===== src/rtl/conv_pkg.sv =====
// Shared types, constants and helpers for the frame-level window sequencer.
package conv_pkg;

    // Frame sequencer states.
    typedef enum logic [2:0] {
        ST_IDLE   = 3'd0,
        ST_CLEAR  = 3'd1,
        ST_FEED   = 3'd2,
        ST_DRAIN  = 3'd3,
        ST_FINISH = 3'd4
    } state_t;

    localparam logic [1:0] PAD_NONE = 2'b00;
    localparam logic [1:0] PAD_ZERO = 2'b01;
    localparam int         PIX_W    = 16;

    // Number of 3x3 windows the buffer emits for a frame of w x h pixels.
    function automatic logic [16:0] exp_windows(input logic [7:0] w,
                                                input logic [7:0] h,
                                                input logic [1:0] pad);
        logic [16:0] ew;
        logic [16:0] eh;
        if (pad == PAD_ZERO) begin
            ew = {9'd0, w};
            eh = {9'd0, h};
        end else begin
            ew = {9'd0, w - 8'd2};
            eh = {9'd0, h - 8'd2};
        end
        return ew * eh;
    endfunction

    // A frame is runnable only if it yields at least one window.
    function automatic logic cfg_ok(input logic [7:0] w,
                                    input logic [7:0] h,
                                    input logic [1:0] pad);
        logic ok;
        ok = (w != 8'd0) && (h != 8'd0) && !pad[1];
        if (pad == PAD_NONE && (w < 8'd3 || h < 8'd3)) begin
            ok = 1'b0;
        end
        return ok;
    endfunction

endpackage


===== src/rtl/conv_pix_addr_gen.sv =====
// Raster-order pixel RAM read sequencer with configurable inter-read gap.
module conv_pix_addr_gen
    import conv_pkg::*;
#(
    parameter int PIX_GAP = 0,
    parameter int ADDR_W  = 16
) (
    input  logic              clk,
    input  logic              rst_n,
    input  logic              init_i,
    input  logic              run_i,
    input  logic [15:0]       total_i,
    output logic              rd_en_o,
    output logic [ADDR_W-1:0] addr_o,
    output logic              last_o
);

    localparam int GAP_W = (PIX_GAP > 0) ? $clog2(PIX_GAP + 1) : 1;

    logic [ADDR_W-1:0] addr_q, addr_d;
    logic [GAP_W-1:0]  gap_q, gap_d;

    // A read fires whenever the sequencer is running and the gap has elapsed.
    assign rd_en_o = run_i && (gap_q == '0);
    assign addr_o  = addr_q;
    assign last_o  = rd_en_o && (addr_q == ADDR_W'(total_i - 16'd1));

    // Next address and gap countdown.
    always_comb begin
        addr_d = addr_q;
        gap_d  = gap_q;
        if (init_i) begin
            addr_d = '0;
            gap_d  = '0;
        end else if (rd_en_o) begin
            addr_d = addr_q + ADDR_W'(1);
            gap_d  = GAP_W'(PIX_GAP);
        end else if (run_i && gap_q != '0) begin
            gap_d = gap_q - GAP_W'(1);
        end
    end

    // Address and gap registers.
    always_ff @(posedge clk or negedge rst_n) begin
        if (!rst_n) begin
            addr_q <= '0;
            gap_q  <= '0;
        end else begin
            addr_q <= addr_d;
            gap_q  <= gap_d;
        end
    end

endmodule


===== src/rtl/conv_window_frame_ctrl.sv =====
// Frame sequencer: clears the window buffer, streams a frame into it and
// counts the windows that come back, flagging done, bad config, stall or abort.
module conv_window_frame_ctrl
    import conv_pkg::*;
#(
    parameter int CLR_CYCLES    = 2,
    parameter int PIX_GAP       = 0,
    parameter int DRAIN_TIMEOUT = 4096,
    parameter int ADDR_W        = 16
) (
    input  logic              clk,
    input  logic              rst_n,
    input  logic              start,
    input  logic              abort,
    input  logic [7:0]        cfg_width,
    input  logic [7:0]        cfg_height,
    input  logic [1:0]        cfg_padding,
    output logic              mem_rd_en,
    output logic [ADDR_W-1:0] mem_addr,
    input  logic [PIX_W-1:0]  mem_rd_data,
    output logic              win_rst_n,
    output logic              win_valid_in,
    output logic [PIX_W-1:0]  win_data_in,
    output logic [7:0]        win_width,
    output logic [7:0]        win_height,
    output logic [1:0]        win_padding,
    input  logic              win_valid_out,
    output logic              busy,
    output logic              done,
    output logic              err,
    output logic [16:0]       win_count
);

    localparam int TMO_W = $clog2(DRAIN_TIMEOUT + 1);

    state_t             state_q, state_d;
    logic [3:0]         clr_cnt_q, clr_cnt_d;
    logic [TMO_W-1:0]   tmo_q, tmo_d, tmo_inc;
    logic [16:0]        exp_q, exp_d;
    logic [16:0]        count_q, count_d;
    logic [7:0]         width_q, width_d;
    logic [7:0]         height_q, height_d;
    logic [1:0]         pad_q, pad_d;
    logic               done_q, done_d;
    logic               err_q, err_d;
    logic               win_rst_n_q, win_rst_n_d;
    logic               valid_q;
    logic               feed_init;
    logic               last_rd;
    logic               abort_ok;
    logic [15:0]        pix_total;

    assign pix_total = {8'd0, width_q} * {8'd0, height_q};
    assign tmo_inc   = tmo_q + TMO_W'(1);
    assign abort_ok  = abort && (state_q == ST_CLEAR || state_q == ST_FEED ||
                                 state_q == ST_DRAIN);

    conv_pix_addr_gen #(
        .PIX_GAP (PIX_GAP),
        .ADDR_W  (ADDR_W)
    ) u_addr_gen (
        .clk     (clk),
        .rst_n   (rst_n),
        .init_i  (feed_init),
        .run_i   (state_q == ST_FEED),
        .total_i (pix_total),
        .rd_en_o (mem_rd_en),
        .addr_o  (mem_addr),
        .last_o  (last_rd)
    );

    // Next-state, window counting, watchdog and pulse generation.
    always_comb begin
        state_d     = state_q;
        clr_cnt_d   = clr_cnt_q;
        tmo_d       = '0;
        exp_d       = exp_q;
        count_d     = count_q;
        width_d     = width_q;
        height_d    = height_q;
        pad_d       = pad_q;
        done_d      = 1'b0;
        err_d       = 1'b0;
        win_rst_n_d = 1'b1;
        feed_init   = 1'b0;

        // The buffer soft reset runs off one countdown, whether it was
        // started by a new frame or by an abort.
        if (clr_cnt_q > 4'd1) begin
            clr_cnt_d   = clr_cnt_q - 4'd1;
            win_rst_n_d = 1'b0;
        end else begin
            clr_cnt_d = 4'd0;
        end

        if ((state_q == ST_FEED || state_q == ST_DRAIN) && win_valid_out &&
            count_q < exp_q) begin
            count_d = count_q + 17'd1;
        end

        case (state_q)
            ST_IDLE: begin
                if (start) begin
                    width_d  = cfg_width;
                    height_d = cfg_height;
                    pad_d    = cfg_padding;
                    count_d  = '0;
                    exp_d    = exp_windows(cfg_width, cfg_height, cfg_padding);
                    if (cfg_ok(cfg_width, cfg_height, cfg_padding)) begin
                        state_d     = ST_CLEAR;
                        clr_cnt_d   = 4'(CLR_CYCLES);
                        win_rst_n_d = 1'b0;
                        feed_init   = 1'b1;
                    end else begin
                        err_d = 1'b1;
                    end
                end
            end
            ST_CLEAR: begin
                if (clr_cnt_q <= 4'd1) begin
                    state_d = ST_FEED;
                end
            end
            ST_FEED: begin
                if (last_rd) begin
                    state_d = ST_DRAIN;
                end
            end
            ST_DRAIN: begin
                if (count_q == exp_q) begin
                    state_d = ST_FINISH;
                end else if (!win_valid_out) begin
                    tmo_d = tmo_inc;
                    if (tmo_inc == TMO_W'(DRAIN_TIMEOUT)) begin
                        err_d   = 1'b1;
                        state_d = ST_IDLE;
                    end
                end
            end
            ST_FINISH: begin
                done_d  = 1'b1;
                state_d = ST_IDLE;
            end
            default: begin
                state_d = ST_IDLE;
            end
        endcase

        if (abort_ok) begin
            state_d     = ST_IDLE;
            clr_cnt_d   = 4'(CLR_CYCLES);
            win_rst_n_d = 1'b0;
            err_d       = 1'b1;
            done_d      = 1'b0;
        end
    end

    // Sequencer state and registered outputs.
    always_ff @(posedge clk or negedge rst_n) begin
        if (!rst_n) begin
            state_q     <= ST_IDLE;
            clr_cnt_q   <= 4'd0;
            tmo_q       <= '0;
            exp_q       <= '0;
            count_q     <= '0;
            width_q     <= '0;
            height_q    <= '0;
            pad_q       <= '0;
            done_q      <= 1'b0;
            err_q       <= 1'b0;
            win_rst_n_q <= 1'b0;
        end else begin
            state_q     <= state_d;
            clr_cnt_q   <= clr_cnt_d;
            tmo_q       <= tmo_d;
            exp_q       <= exp_d;
            count_q     <= count_d;
            width_q     <= width_d;
            height_q    <= height_d;
            pad_q       <= pad_d;
            done_q      <= done_d;
            err_q       <= err_d;
            win_rst_n_q <= win_rst_n_d;
        end
    end

    // Pixel valid trails the read strobe by the RAM latency.
    always_ff @(posedge clk or negedge rst_n) begin
        if (!rst_n) begin
            valid_q <= 1'b0;
        end else begin
            valid_q <= mem_rd_en;
        end
    end

    assign win_data_in  = mem_rd_data;
    assign win_valid_in = valid_q;
    assign win_rst_n    = win_rst_n_q;
    assign win_width    = width_q;
    assign win_height   = height_q;
    assign win_padding  = pad_q;
    assign busy         = (state_q != ST_IDLE);
    assign done         = done_q;
    assign err          = err_q;
    assign win_count    = count_q;

endmodule


===== config.mk =====
export PLATFORM = ihp-sg13g2
export DESIGN_NAME = conv_window_frame_ctrl
export DESIGN_NICKNAME = d
export VERILOG_FILES = /design/src/rtl/conv_pkg.sv /design/src/rtl/conv_pix_addr_gen.sv /design/src/rtl/conv_window_frame_ctrl.sv
export SDC_FILE = /design/constraint.sdc
export NUM_CORES = 1
export LEC_CHECK = 0
export BUFFER_PORTS_ARGS = -buffer_cell sg13g2_buf_2
export CAP_MARGIN = 0
export CORE_ASPECT_RATIO = 1.2
export CORE_MARGIN = 25
export CORE_UTILIZATION = 55
export CTS_CLUSTER_SIZE = 4
export DETAILED_ROUTE_END_ITERATION = 12
export PLACE_DENSITY = 0.88
export SLEW_MARGIN = 30
export SYNTH_ARGS = -nofsm -noshare
export SYNTH_HDL_FRONTEND = slang
export SYNTH_SLANG_ARGS = --single-unit

===== constraint.sdc =====
create_clock -name clk -period 3.2 [get_ports clk]
set_input_delay 0.48 -clock clk [delete_from_list [all_inputs] [get_ports clk]]
set_output_delay 0.48 -clock clk [all_outputs]
set_load 0.01 [all_outputs]

==> results of run 1 <==
==> placed cells by master (no fill, tap or decap), types with 14 or more instances in the layout <==
cell type / n
buf_1: 383
nand2_1: 219
o21ai_1: 199
xnor2_1: 182
nor2_1: 181
buf_2: 143
a21oi_1: 95
inv_1: 82
dfrbpq_1: 82
xor2_1: 70
nand3_1: 67
a22oi_1: 54
and2_1: 43
nand2b_1: 40
nor3_1: 39
a21o_1: 38
a221oi_1: 36
nand4_1: 35
or2_1: 33
nor2b_1: 26
mux2_1: 25
buf_16: 17
nand2_2: 15
nor4_1: 14
and4_1: 14
==> kinds of logic after synthesis <==
logic type,synth area share
compound gates,0.1959
xor+xnor,0.1638
buf+inv,0.1123
flops,0.2019
mux,0.02032
simple gates,0.3058
==> stage by stage <==
stage	setup WS, ns	instances
after floorplan	0.005888	1911
after detailed placement	-0.2368	2122
after global routing	-0.2273	2241
after global placement	-0.1164	2122
final	0.02360	2241
after CTS	0.006120	2145
==> worst register-to-register path, stage delays in order (launching register included) <==
cell and delay [ns]:
dfrbpq_2 0.25, buf_1 0.11, buf_1 0.10, nand2_1 0.14
and2_1 0.12, o21ai_1 0.19, xnor2_1 0.16, xnor2_1 0.17
xnor2_1 0.14, xnor2_1 0.16, buf_2 0.14, nor2b_1 0.04
o21ai_1 0.09, and2_2 0.16, a221oi_1 0.10, a21oi_2 0.10
o21ai_1 0.10, a21o_1 0.16, o21ai_1 0.10, a21o_1 0.13
nand4_1 0.16, o21ai_1 0.20
==> routing by layer <==
metal	vias up	routed length [um]
Metal1	7094	-
Metal2	6830	28260
Metal3	1229	19550
Metal4	13	7909
Metal5	-	50
==> registers in the layout (all words and copies together) (netlist names) <==
signal	count
clr_cnt_q	4
done	1
err	1
exp_q	16
state_q	3
tmo_q	13
u_addr_gen.addr_o	16
u_addr_gen.gap_q	1
win_count	17
win_height	8
win_padding	2
win_rst_n	1
win_valid_in	1
win_width	8
==> layout make-up <==
class / instances / area (sq um) / share of cell area
Timing Repair Buffer: 545 / 4483 / 0.1744
Inverter: 78 / 424.6 / 0.01652
Clock buffer: 17 / 749.3 / 0.02915
Clock inverter: 4 / 21.77 / 0.0008470
Multi-Input combinational cell: 1505 / 15500 / 0.6030
Sequential cell: 92 / 4525 / 0.1760
==> worst min-delay path by stage <==
stage          depth (start not counted)                          to  slack (ns)
3_3_place_gp                           2  win_padding[1]$_DFFE_PN0P_        0.27
3_5_place_dp                           1          tmo_q[0]$_DFF_PN0_        0.28
2_1_floorplan                          2        exp_q[7]$_DFFE_PN0P_        0.27
5_1_grt                                1          tmo_q[0]$_DFF_PN0_        0.32
6_report                               1          tmo_q[0]$_DFF_PN0_        0.30
4_1_cts                                1          tmo_q[0]$_DFF_PN0_        0.29
==> repair_timing <==
item | 4_1_cts | 5_1_grt
hold endpoints to repair | 0 | 0
setup buffers | 2 | 96
endpoints found under the setup margin | 1 | 7
pin swaps | 2 | 111
gates resized for setup | 1 | 95
==> flow_summary.ini, run 1 <==
[outcome]
outcome = finished, violations left
failed_checks = fanout limit

[drt]
dr.pass1.iters = 5
num_vias = 15170
ant_nets = 0
via_per_inst = 6.768
wl_mm = 55.77
drcViolationCount = 0
drtIter0Drc = 1528
wire_per_inst_um = 24.88

[setup_path]
worstRegToRegCells = 21
crit_chain = buf_2 -> nand2b_2 -> buf_1 -> mux2_1 -> or4_1 -> xnor2_1 -> a22oi_1 -> a22oi_1 -> nor2_1 -> xor2_1 -> buf_1 -> o21ai_1 -> a22oi_1 -> xor2_1 -> a21oi_1 -> o21ai_1 -> o21ai_1 -> buf_2 -> a21oi_2 -> buf_1 -> nor3_2 -> o21ai_1 -> nand2b_1
critPathSlowestCell = or4_1
crit_required_ns = 3.38
reg2reg_from = win_height[1]$_DFFE_PN0P_
worstPathArrival_ns = 3.35
slowest_delay_ns = 0.26
path_max_fanout = 5
critPathBufInv = 5
cp.depth = 23
regToRegEndpoint = state_q[0]$_DFFE_PN0P_
crit_path_end = exp_q[14]$_DFFE_PN0P_
crit_path_start = cfg_padding[1]
crit_path_frequent_cell = o21ai_1
cp-end-kind = register
r2r_setup_slack_ns = 0.04
critPathTopFamily = compound AO/OA/AOI/OAI gates
start_kind = input pin
critPathKind = in2reg

[grt]
top_usage_layer = Metal2
grt_pass1_vias = 12780
grt_pass1_wl_mm = 80.63
grt_max_degree = 17
antenna_found_initial = 0
grtUsageTotal = 0.1040
grt_use_metal2 = 0.2974
use_metal4 = 0.008269
grt-ovfl-total = 0
use_metal3 = 0.1298

[sta]
skew_ns = 0.008946
whs_ns = 0.2959
tns_ns = 0
hold_viol = 0
setup_violations = 0
finalCritPeriodShare = 0.9926
post-route-min-period_ns = 3.176
relSlewSlack = 0.7854
fmax_mhz = 314.8
finalMaxSlewViolations = 0
worst_pin_slew_ns = 0.5381
fanout_violations = 1
rsz0062_at_grt = yes

[yosys]
synth_top_area_cell = dfrbpq_1
syn_avg_cell_area_sq_um = 11.68
synth_flop_cell = dfrbpq_1
synth_nets = 1950
synth_seq_cells = 92
yosys_warnings = 1
syn-instance-count = 1911
synth_cell_type_count = 36
seq_area_frac_synth = 0.2019
synth.cells.most_frequent = nand2_1 (231), o21ai_1 (199), nor2_1 (187)
syn-cell-area_sq_um = 22330
synth_top_area_share = 0.2019
synth_area_leaders = dfrbpq_1 (20%), xnor2_1 (12%), o21ai_1 (8.1%), nand2_1 (7.5%), nor2_1 (6.1%)
yosysMostFrequentCell = nand2_1

[layout]
syn_to_final_growth_pct = 15.12
fin_nets = 2278
final_area_sq_um = 25710
diodes = 0
fillers = 2038
fin_util = 0.6395
drive_gt1_frac = 0.1102

[place]
hpwl_mm = 41.28
dpl_cell_area_sq_um = 23780
io_buffers = 79
gp_congestion = 0.5334

[clock_network]
numCtsBuffers = 17
clock_path_buffers = 2
tritoncts_num_sinks = 92
clk_pin_slew_worst_paths_ns = 0.03
htree_levels = 4
ctsHoldBuffers = 0
clk_latency_ns = 0.30
cts_tree = done
cts-root-buf = buf_8

[min_path]
holdCritStartpoint = tmo_q[0]$_DFF_PN0_
hp-class = reg2reg

[run]
cap_violations = 0

[die]
core-area_sq_um = 40200
initial_utilization = 0.5555
die_w_um = 233.9
n_tap_cell = 0
row_count = 58
die_h_um = 270.7
ios = 112
die-area_sq_um = 63330
Power of run 1 is left out: the tool's default activity adds up to more than one toggle a clock period on the data nets, which glitch-free logic cannot reach.
==> run 2: changes to the inputs <==
--- a/config.mk
+++ b/config.mk
@@ -12,7 +12,7 @@
 export CORE_UTILIZATION = 55
 export CTS_CLUSTER_SIZE = 4
 export DETAILED_ROUTE_END_ITERATION = 12
-export PLACE_DENSITY = 0.88
+export PLACE_DENSITY = 0.85
 export SLEW_MARGIN = 30
 export SYNTH_ARGS = -nofsm -noshare
 export SYNTH_HDL_FRONTEND = slang
==> constraint.sdc (replaced) <==
create_clock -name clk -period 3 [get_ports clk]
set_input_delay 0.45 -clock clk [delete_from_list [all_inputs] [get_ports clk]]
set_output_delay 0.45 -clock clk [all_outputs]
set_load 0.01 [all_outputs]
==> flow_summary.ini, run 2 (synthesis results as in run 1) <==
[die]
die_w_um = 233.9
die_h_um = 270.7
die-area_sq_um = 63330
initial_utilization = 0.5555
row_count = 58
n_tap_cell = 0
ios = 112
core-area_sq_um = 40200

[setup_path]
critPathKind = in2reg
worstPathArrival_ns = 3.35
path_max_fanout = 6
slowest_delay_ns = 0.22
cp-end-kind = register
crit_chain = buf_2 -> buf_1 -> nor2_2 -> buf_2 -> nand4_1 -> buf_2 -> a221oi_1 -> or3_1 -> and4_1 -> o21ai_1 -> xnor2_1 -> buf_1 -> a21oi_2 -> o21ai_1 -> a221oi_1 -> nand2_2 -> nor2b_1 -> o21ai_1 -> buf_2 -> a21oi_2 -> nor2_2 -> buf_1 -> o21ai_1 -> nand2b_1
critPathSlowestCell = a221oi_1
start_kind = input pin
crit_required_ns = 3.18

[drt]
wl_metal2_mm = 29.12
num_vias = 15580
metal4_length_mm = 7.448
wl_metal3_mm = 20.09
dr.pass1.iters = 5
wire_per_inst_um = 23.72
ant_nets = 0
via_per_inst = 6.511
drtIter0Drc = 1434
drcViolationCount = 0
wl_mm = 56.76

[sta]
worst_pin_slew_ns = 0.4910
tns_ns = -0.8674
post-route-min-period_ns = 3.165
fmax_mhz = 316.0
hold_viol = 0
rsz0062_at_grt = yes
skew_ns = 0.009230
finalMaxSlewViolations = 0
fanout_violations = 1
setup_violations = 7
relSlewSlack = 0.8042
finalCritPeriodShare = 1.055
fin_ws_ns = -0.1647

[pwr]
leakage_nw = 1012
clkPwrFrac = 0.085
powerDensity_nw_per_um2 = 524.2
total_power_mw = 14.14
p_int_mw = 7.585
pwr-share-seq = 0.163
irDropWorstVdd_mv = 21.79
p_sw_frac = 0.4636
switching_power_mw = 6.555
p_comb_frac = 0.752

[clock_network]
numCtsBuffers = 17
cts-root-buf = buf_8
clk_pin_slew_worst_paths_ns = 0.03
clock_path_buffers = 2
clk_latency_ns = 0.30
htree_levels = 4
ctsHoldBuffers = 0
tritoncts_num_sinks = 92
cts_tree = done

[place]
io_buffers = 79
gp_congestion = 0.5193
pre_cts_slack_ns = -0.3277
hpwl_mm = 42.39
dpl_cell_area_sq_um = 24860

[layout]
final_area_sq_um = 26980
fin_util = 0.6711
final_common_cell = buf_1
diodes = 0
fillers = 1942
syn_to_final_growth_pct = 20.81
drive_gt1_frac = 0.1137
final_cell_mix = buf_1 (512), nand2_1 (217), o21ai_1 (199)
largest_reg_flops = 17
fin_nets = 2430

[min_path]
hp-class = reg2reg

[grt]
grt_pass1_vias = 13470
grt-ovfl-total = 0
grtUsageTotal = 0.1083
grt_max_degree = 17
antenna_found_initial = 0
grt_pass1_wl_mm = 84.04

[run]
cap_violations = 0

[outcome]
failed_checks = fanout limit, setup timing
outcome = finished, violations left
## run 2: changes by cell type in the layout (fill, tap and decap cells not counted), sizes merged
cell	previous run	this run
buf	562	714
## run 2: critical path, delay by kind of cell
family                    cells  cell delay (ns)
AOI/OAI and AO/OA             8             0.99
xor gates and xnor gates      1             0.14
buffers and inverters         7             0.76
and+or+nand+nor               8             1.00
## run 2: stage by stage
stage | hold WS, ns | std cells
5_1_grt | 0.3059 | 2393
3_5_place_dp | 0.2890 | 2261
6_report | 0.2950 | 2393
3_3_place_gp | 0.2726 | 2261
2_1_floorplan | 0.2702 | 1911
4_1_cts | 0.2958 | 2309
## run 2: path summary, 6_finish.rpt
path / start / to / slack (ns) / cells after the start
setup / recovery: cfg_width[1] / exp_q[14]$_DFFE_PN0P_ / -0.16 / 24
hold / removal: exp_q[6]$_DFFE_PN0P_ / exp_q[6]$_DFFE_PN0P_ / 0.30 / 2
setup reg to reg: win_width[2]$_DFFE_PN0P_ / state_q[0]$_DFFE_PN0P_ / -0.04 / 21
hold reg to reg: exp_q[6]$_DFFE_PN0P_ / exp_q[6]$_DFFE_PN0P_ / 0.30 / 2
max in group asynchronous: rst_n / win_padding[0]$_DFFE_PN0P_ / 1.81 / 4
min in group asynchronous: rst_n / tmo_q[4]$_DFF_PN0_ / 0.40 / 1
## run 2: layout make-up
class | instances | area [sq um] | area share
Clock inverter | 4 | 21.77 | 0.0008071
Clock buffer | 17 | 749.3 | 0.02778
Multi-Input combinational cell | 1505 | 15490 | 0.5743
Timing Repair Buffer | 697 | 5759 | 0.2135
Inverter | 78 | 430.0 | 0.01594
Sequential cell | 92 | 4525 | 0.1677
## run 2: routing by layer
layer	GRT usage	vias up	share of wire
Metal5	0	-	0.0019
Metal3	0.1378	1157	0.35
Metal1	-	7404	-
Metal4	0.01433	18	0.13
Metal2	0.3006	7001	0.51
## run 2: repair_timing
| action | CTS | global route |
|---|---|---|
| setup endpoints to repair | 5 | 8 |
| pin swaps | 22 | 116 |
| resized for setup | 17 | 95 |
| setup buffers | 27 | 85 |
| cloned | 0 | 0 |
## run 2: power groups by stage
| stage | combinational, mW | clock, mW | sequential, mW |
|---|---|---|---|
| 2_1_floorplan | 7.32 | 0 | 2.17 |
| 3_3_place_gp | 8.98 | 0 | 2.27 |
| 3_5_place_dp | 9.42 | 0 | 2.28 |
| 4_1_cts | 9.75 | 1.20 | 2.28 |
| 5_1_grt | 11.5 | 1.26 | 2.33 |
| 6_report | 10.6 | 1.20 | 2.31 |
(Power assumes the default switching activity.)
==> run 3: changes to the inputs <==
--- a/config.mk
+++ b/config.mk
@@ -8,7 +8,6 @@
 export BUFFER_PORTS_ARGS = -buffer_cell sg13g2_buf_2
 export CAP_MARGIN = 0
 export CORE_ASPECT_RATIO = 1.2
-export CORE_MARGIN = 25
 export CORE_UTILIZATION = 55
 export CTS_CLUSTER_SIZE = 4
 export DETAILED_ROUTE_END_ITERATION = 12
==> flow_summary.ini, run 3 (synthesis results as in run 1) <==
[sta]
post-route-min-period_ns = 3.237
finalCritPeriodShare = 1.079
finalMaxSlewViolations = 0
tns_ns = -1.469
hold_viol = 0
setup_violations = 7
rsz0062_at_grt = yes
relSlewSlack = 0.7820
worst_pin_slew_ns = 0.5467
fanout_violations = 1
skew_ns = 0.008953
fmax_mhz = 308.9
fin_ws_ns = -0.2368
whs_ns = 0.3055

[grt]
grt_pass1_wl_mm = 84.69
grt-ovfl-total = 0
grt_pass1_vias = 13520
antenna_found_initial = 0
grtUsageTotal = 0.1245
grt_max_degree = 17

[die]
initial_utilization = 0.5555
die-area_sq_um = 55990
n_tap_cell = 0
ios = 112
die_w_um = 218.9
core-area_sq_um = 40200
row_count = 58
die_h_um = 255.7

[pwr]
total_power_mw = 13.42
leakage_nw = 1030
powerDensity_nw_per_um2 = 505.3
irDropWorstVdd_mv = 32.95

[clock_network]
clk_pin_slew_worst_paths_ns = 0.03
numCtsBuffers = 17
cts_tree = done
cts-root-buf = buf_8
htree_levels = 4
ctsHoldBuffers = 0
clk_latency_ns = 0.30
tritoncts_num_sinks = 92
clock_path_buffers = 2

[setup_path]
reg2reg_from = win_width[2]$_DFFE_PN0P_
cp-end-kind = register
worstPathArrival_ns = 3.41
crit_path_frequent_cell = buf_2
critPathKind = in2reg
r2r_setup_slack_ns = 0.02
critPathSlowestCell = a221oi_1
start_kind = input pin
regToRegEndpoint = state_q[0]$_DFFE_PN0P_
slowest_delay_ns = 0.24
worstRegToRegCells = 19
path_max_fanout = 8
crit_required_ns = 3.18

[layout]
syn_to_final_growth_pct = 18.95
largest_reg_flops = 17
diodes = 0
fin_nets = 2397
drive_gt1_frac = 0.1123
final_common_cell = buf_1
final_cell_mix = buf_1 (481), nand2_1 (219), o21ai_1 (199)
fin_util = 0.6607

[run]
cap_violations = 0

[drt]
ant_nets = 0
drtIter0Drc = 1424
num_vias = 15320
wl_mm = 55.36
drcViolationCount = 0
dr.pass1.iters = 5
via_per_inst = 6.493
wire_per_inst_um = 23.46

[place]
io_buffers = 79
gp_congestion = 0.5592
hpwl_mm = 42.35

[min_path]
hp-class = reg2reg
hold_path_end = win_padding[1]$_DFFE_PN0P_
holdCritStartpoint = win_padding[1]$_DFFE_PN0P_
whs_path_depth = 2

[outcome]
failed_checks = fanout limit, setup timing
outcome = finished, violations left
## run 3: per-stage QoR
stage	cells	instance area, sq um	worst slack, ns
floorplan	1911	22420	-0.1163
global placement	2253	24770	-0.2881
detailed placement	2253	24770	-0.4459
CTS	2325	26060	-0.04658
global route	2360	26560	-0.4084
finish	2360	26560	-0.2368
## run 3: area by class of cell
cell class,instances,area [sq um]
repair buffers,664,5354
inverters,78,428.2
flip-flops and latches,92,4518
multi-input cells,1505,15490
fillers,1981,13640
clock buffers,17,749.3
clock inverters,4,21.77
## run 3: per-layer routing
| layer | vias up | routed length (um) | track usage |
|---|---|---|---|
| Metal5 | - | 77 | 0 |
| Metal4 | 20 | 7886 | 0.02236 |
| Metal3 | 1123 | 20140 | 0.1581 |
| Metal2 | 6849 | 27250 | 0.3406 |
| Metal1 | 7331 | - | - |
## run 3: timing repair
action | 4_1_cts | 5_1_grt
pin swaps | 35 | 82
resized for setup | 26 | 68
setup buffers | 51 | 38
setup endpoints to repair | 6 | 16
## run 3: critical path: cells and delay by family
kind | cells | cell delay (ns)
simple gates | 6 | 0.86
compound gates | 10 | 1.17
xor+xnor | 2 | 0.24
buf+inv | 7 | 0.71
## run 3: power breakdown
group          total (mW)  internal, mW  switching [mW]
registers            2.30          2.07           0.230
logic                9.94          4.38            5.56
clock network        1.18         0.802           0.379
total                13.4          7.25            6.17
## run 3: how the worst max path moves through the flow
stage,slack [ns],cells past startpoint,endpoint,startpoint
after global routing,-0.41,25,exp_q[12]$_DFFE_PN0P_,cfg_width[1]
final,-0.24,25,exp_q[12]$_DFFE_PN0P_,cfg_width[1]
after floorplan,-0.12,25,exp_q[12]$_DFFE_PN0P_,cfg_padding[0]
after CTS,-0.05,24,exp_q[12]$_DFFE_PN0P_,cfg_padding[1]
after global placement,-0.29,23,exp_q[13]$_DFFE_PN0P_,cfg_height[1]
after detailed placement,-0.45,23,exp_q[12]$_DFFE_PN0P_,cfg_padding[0]
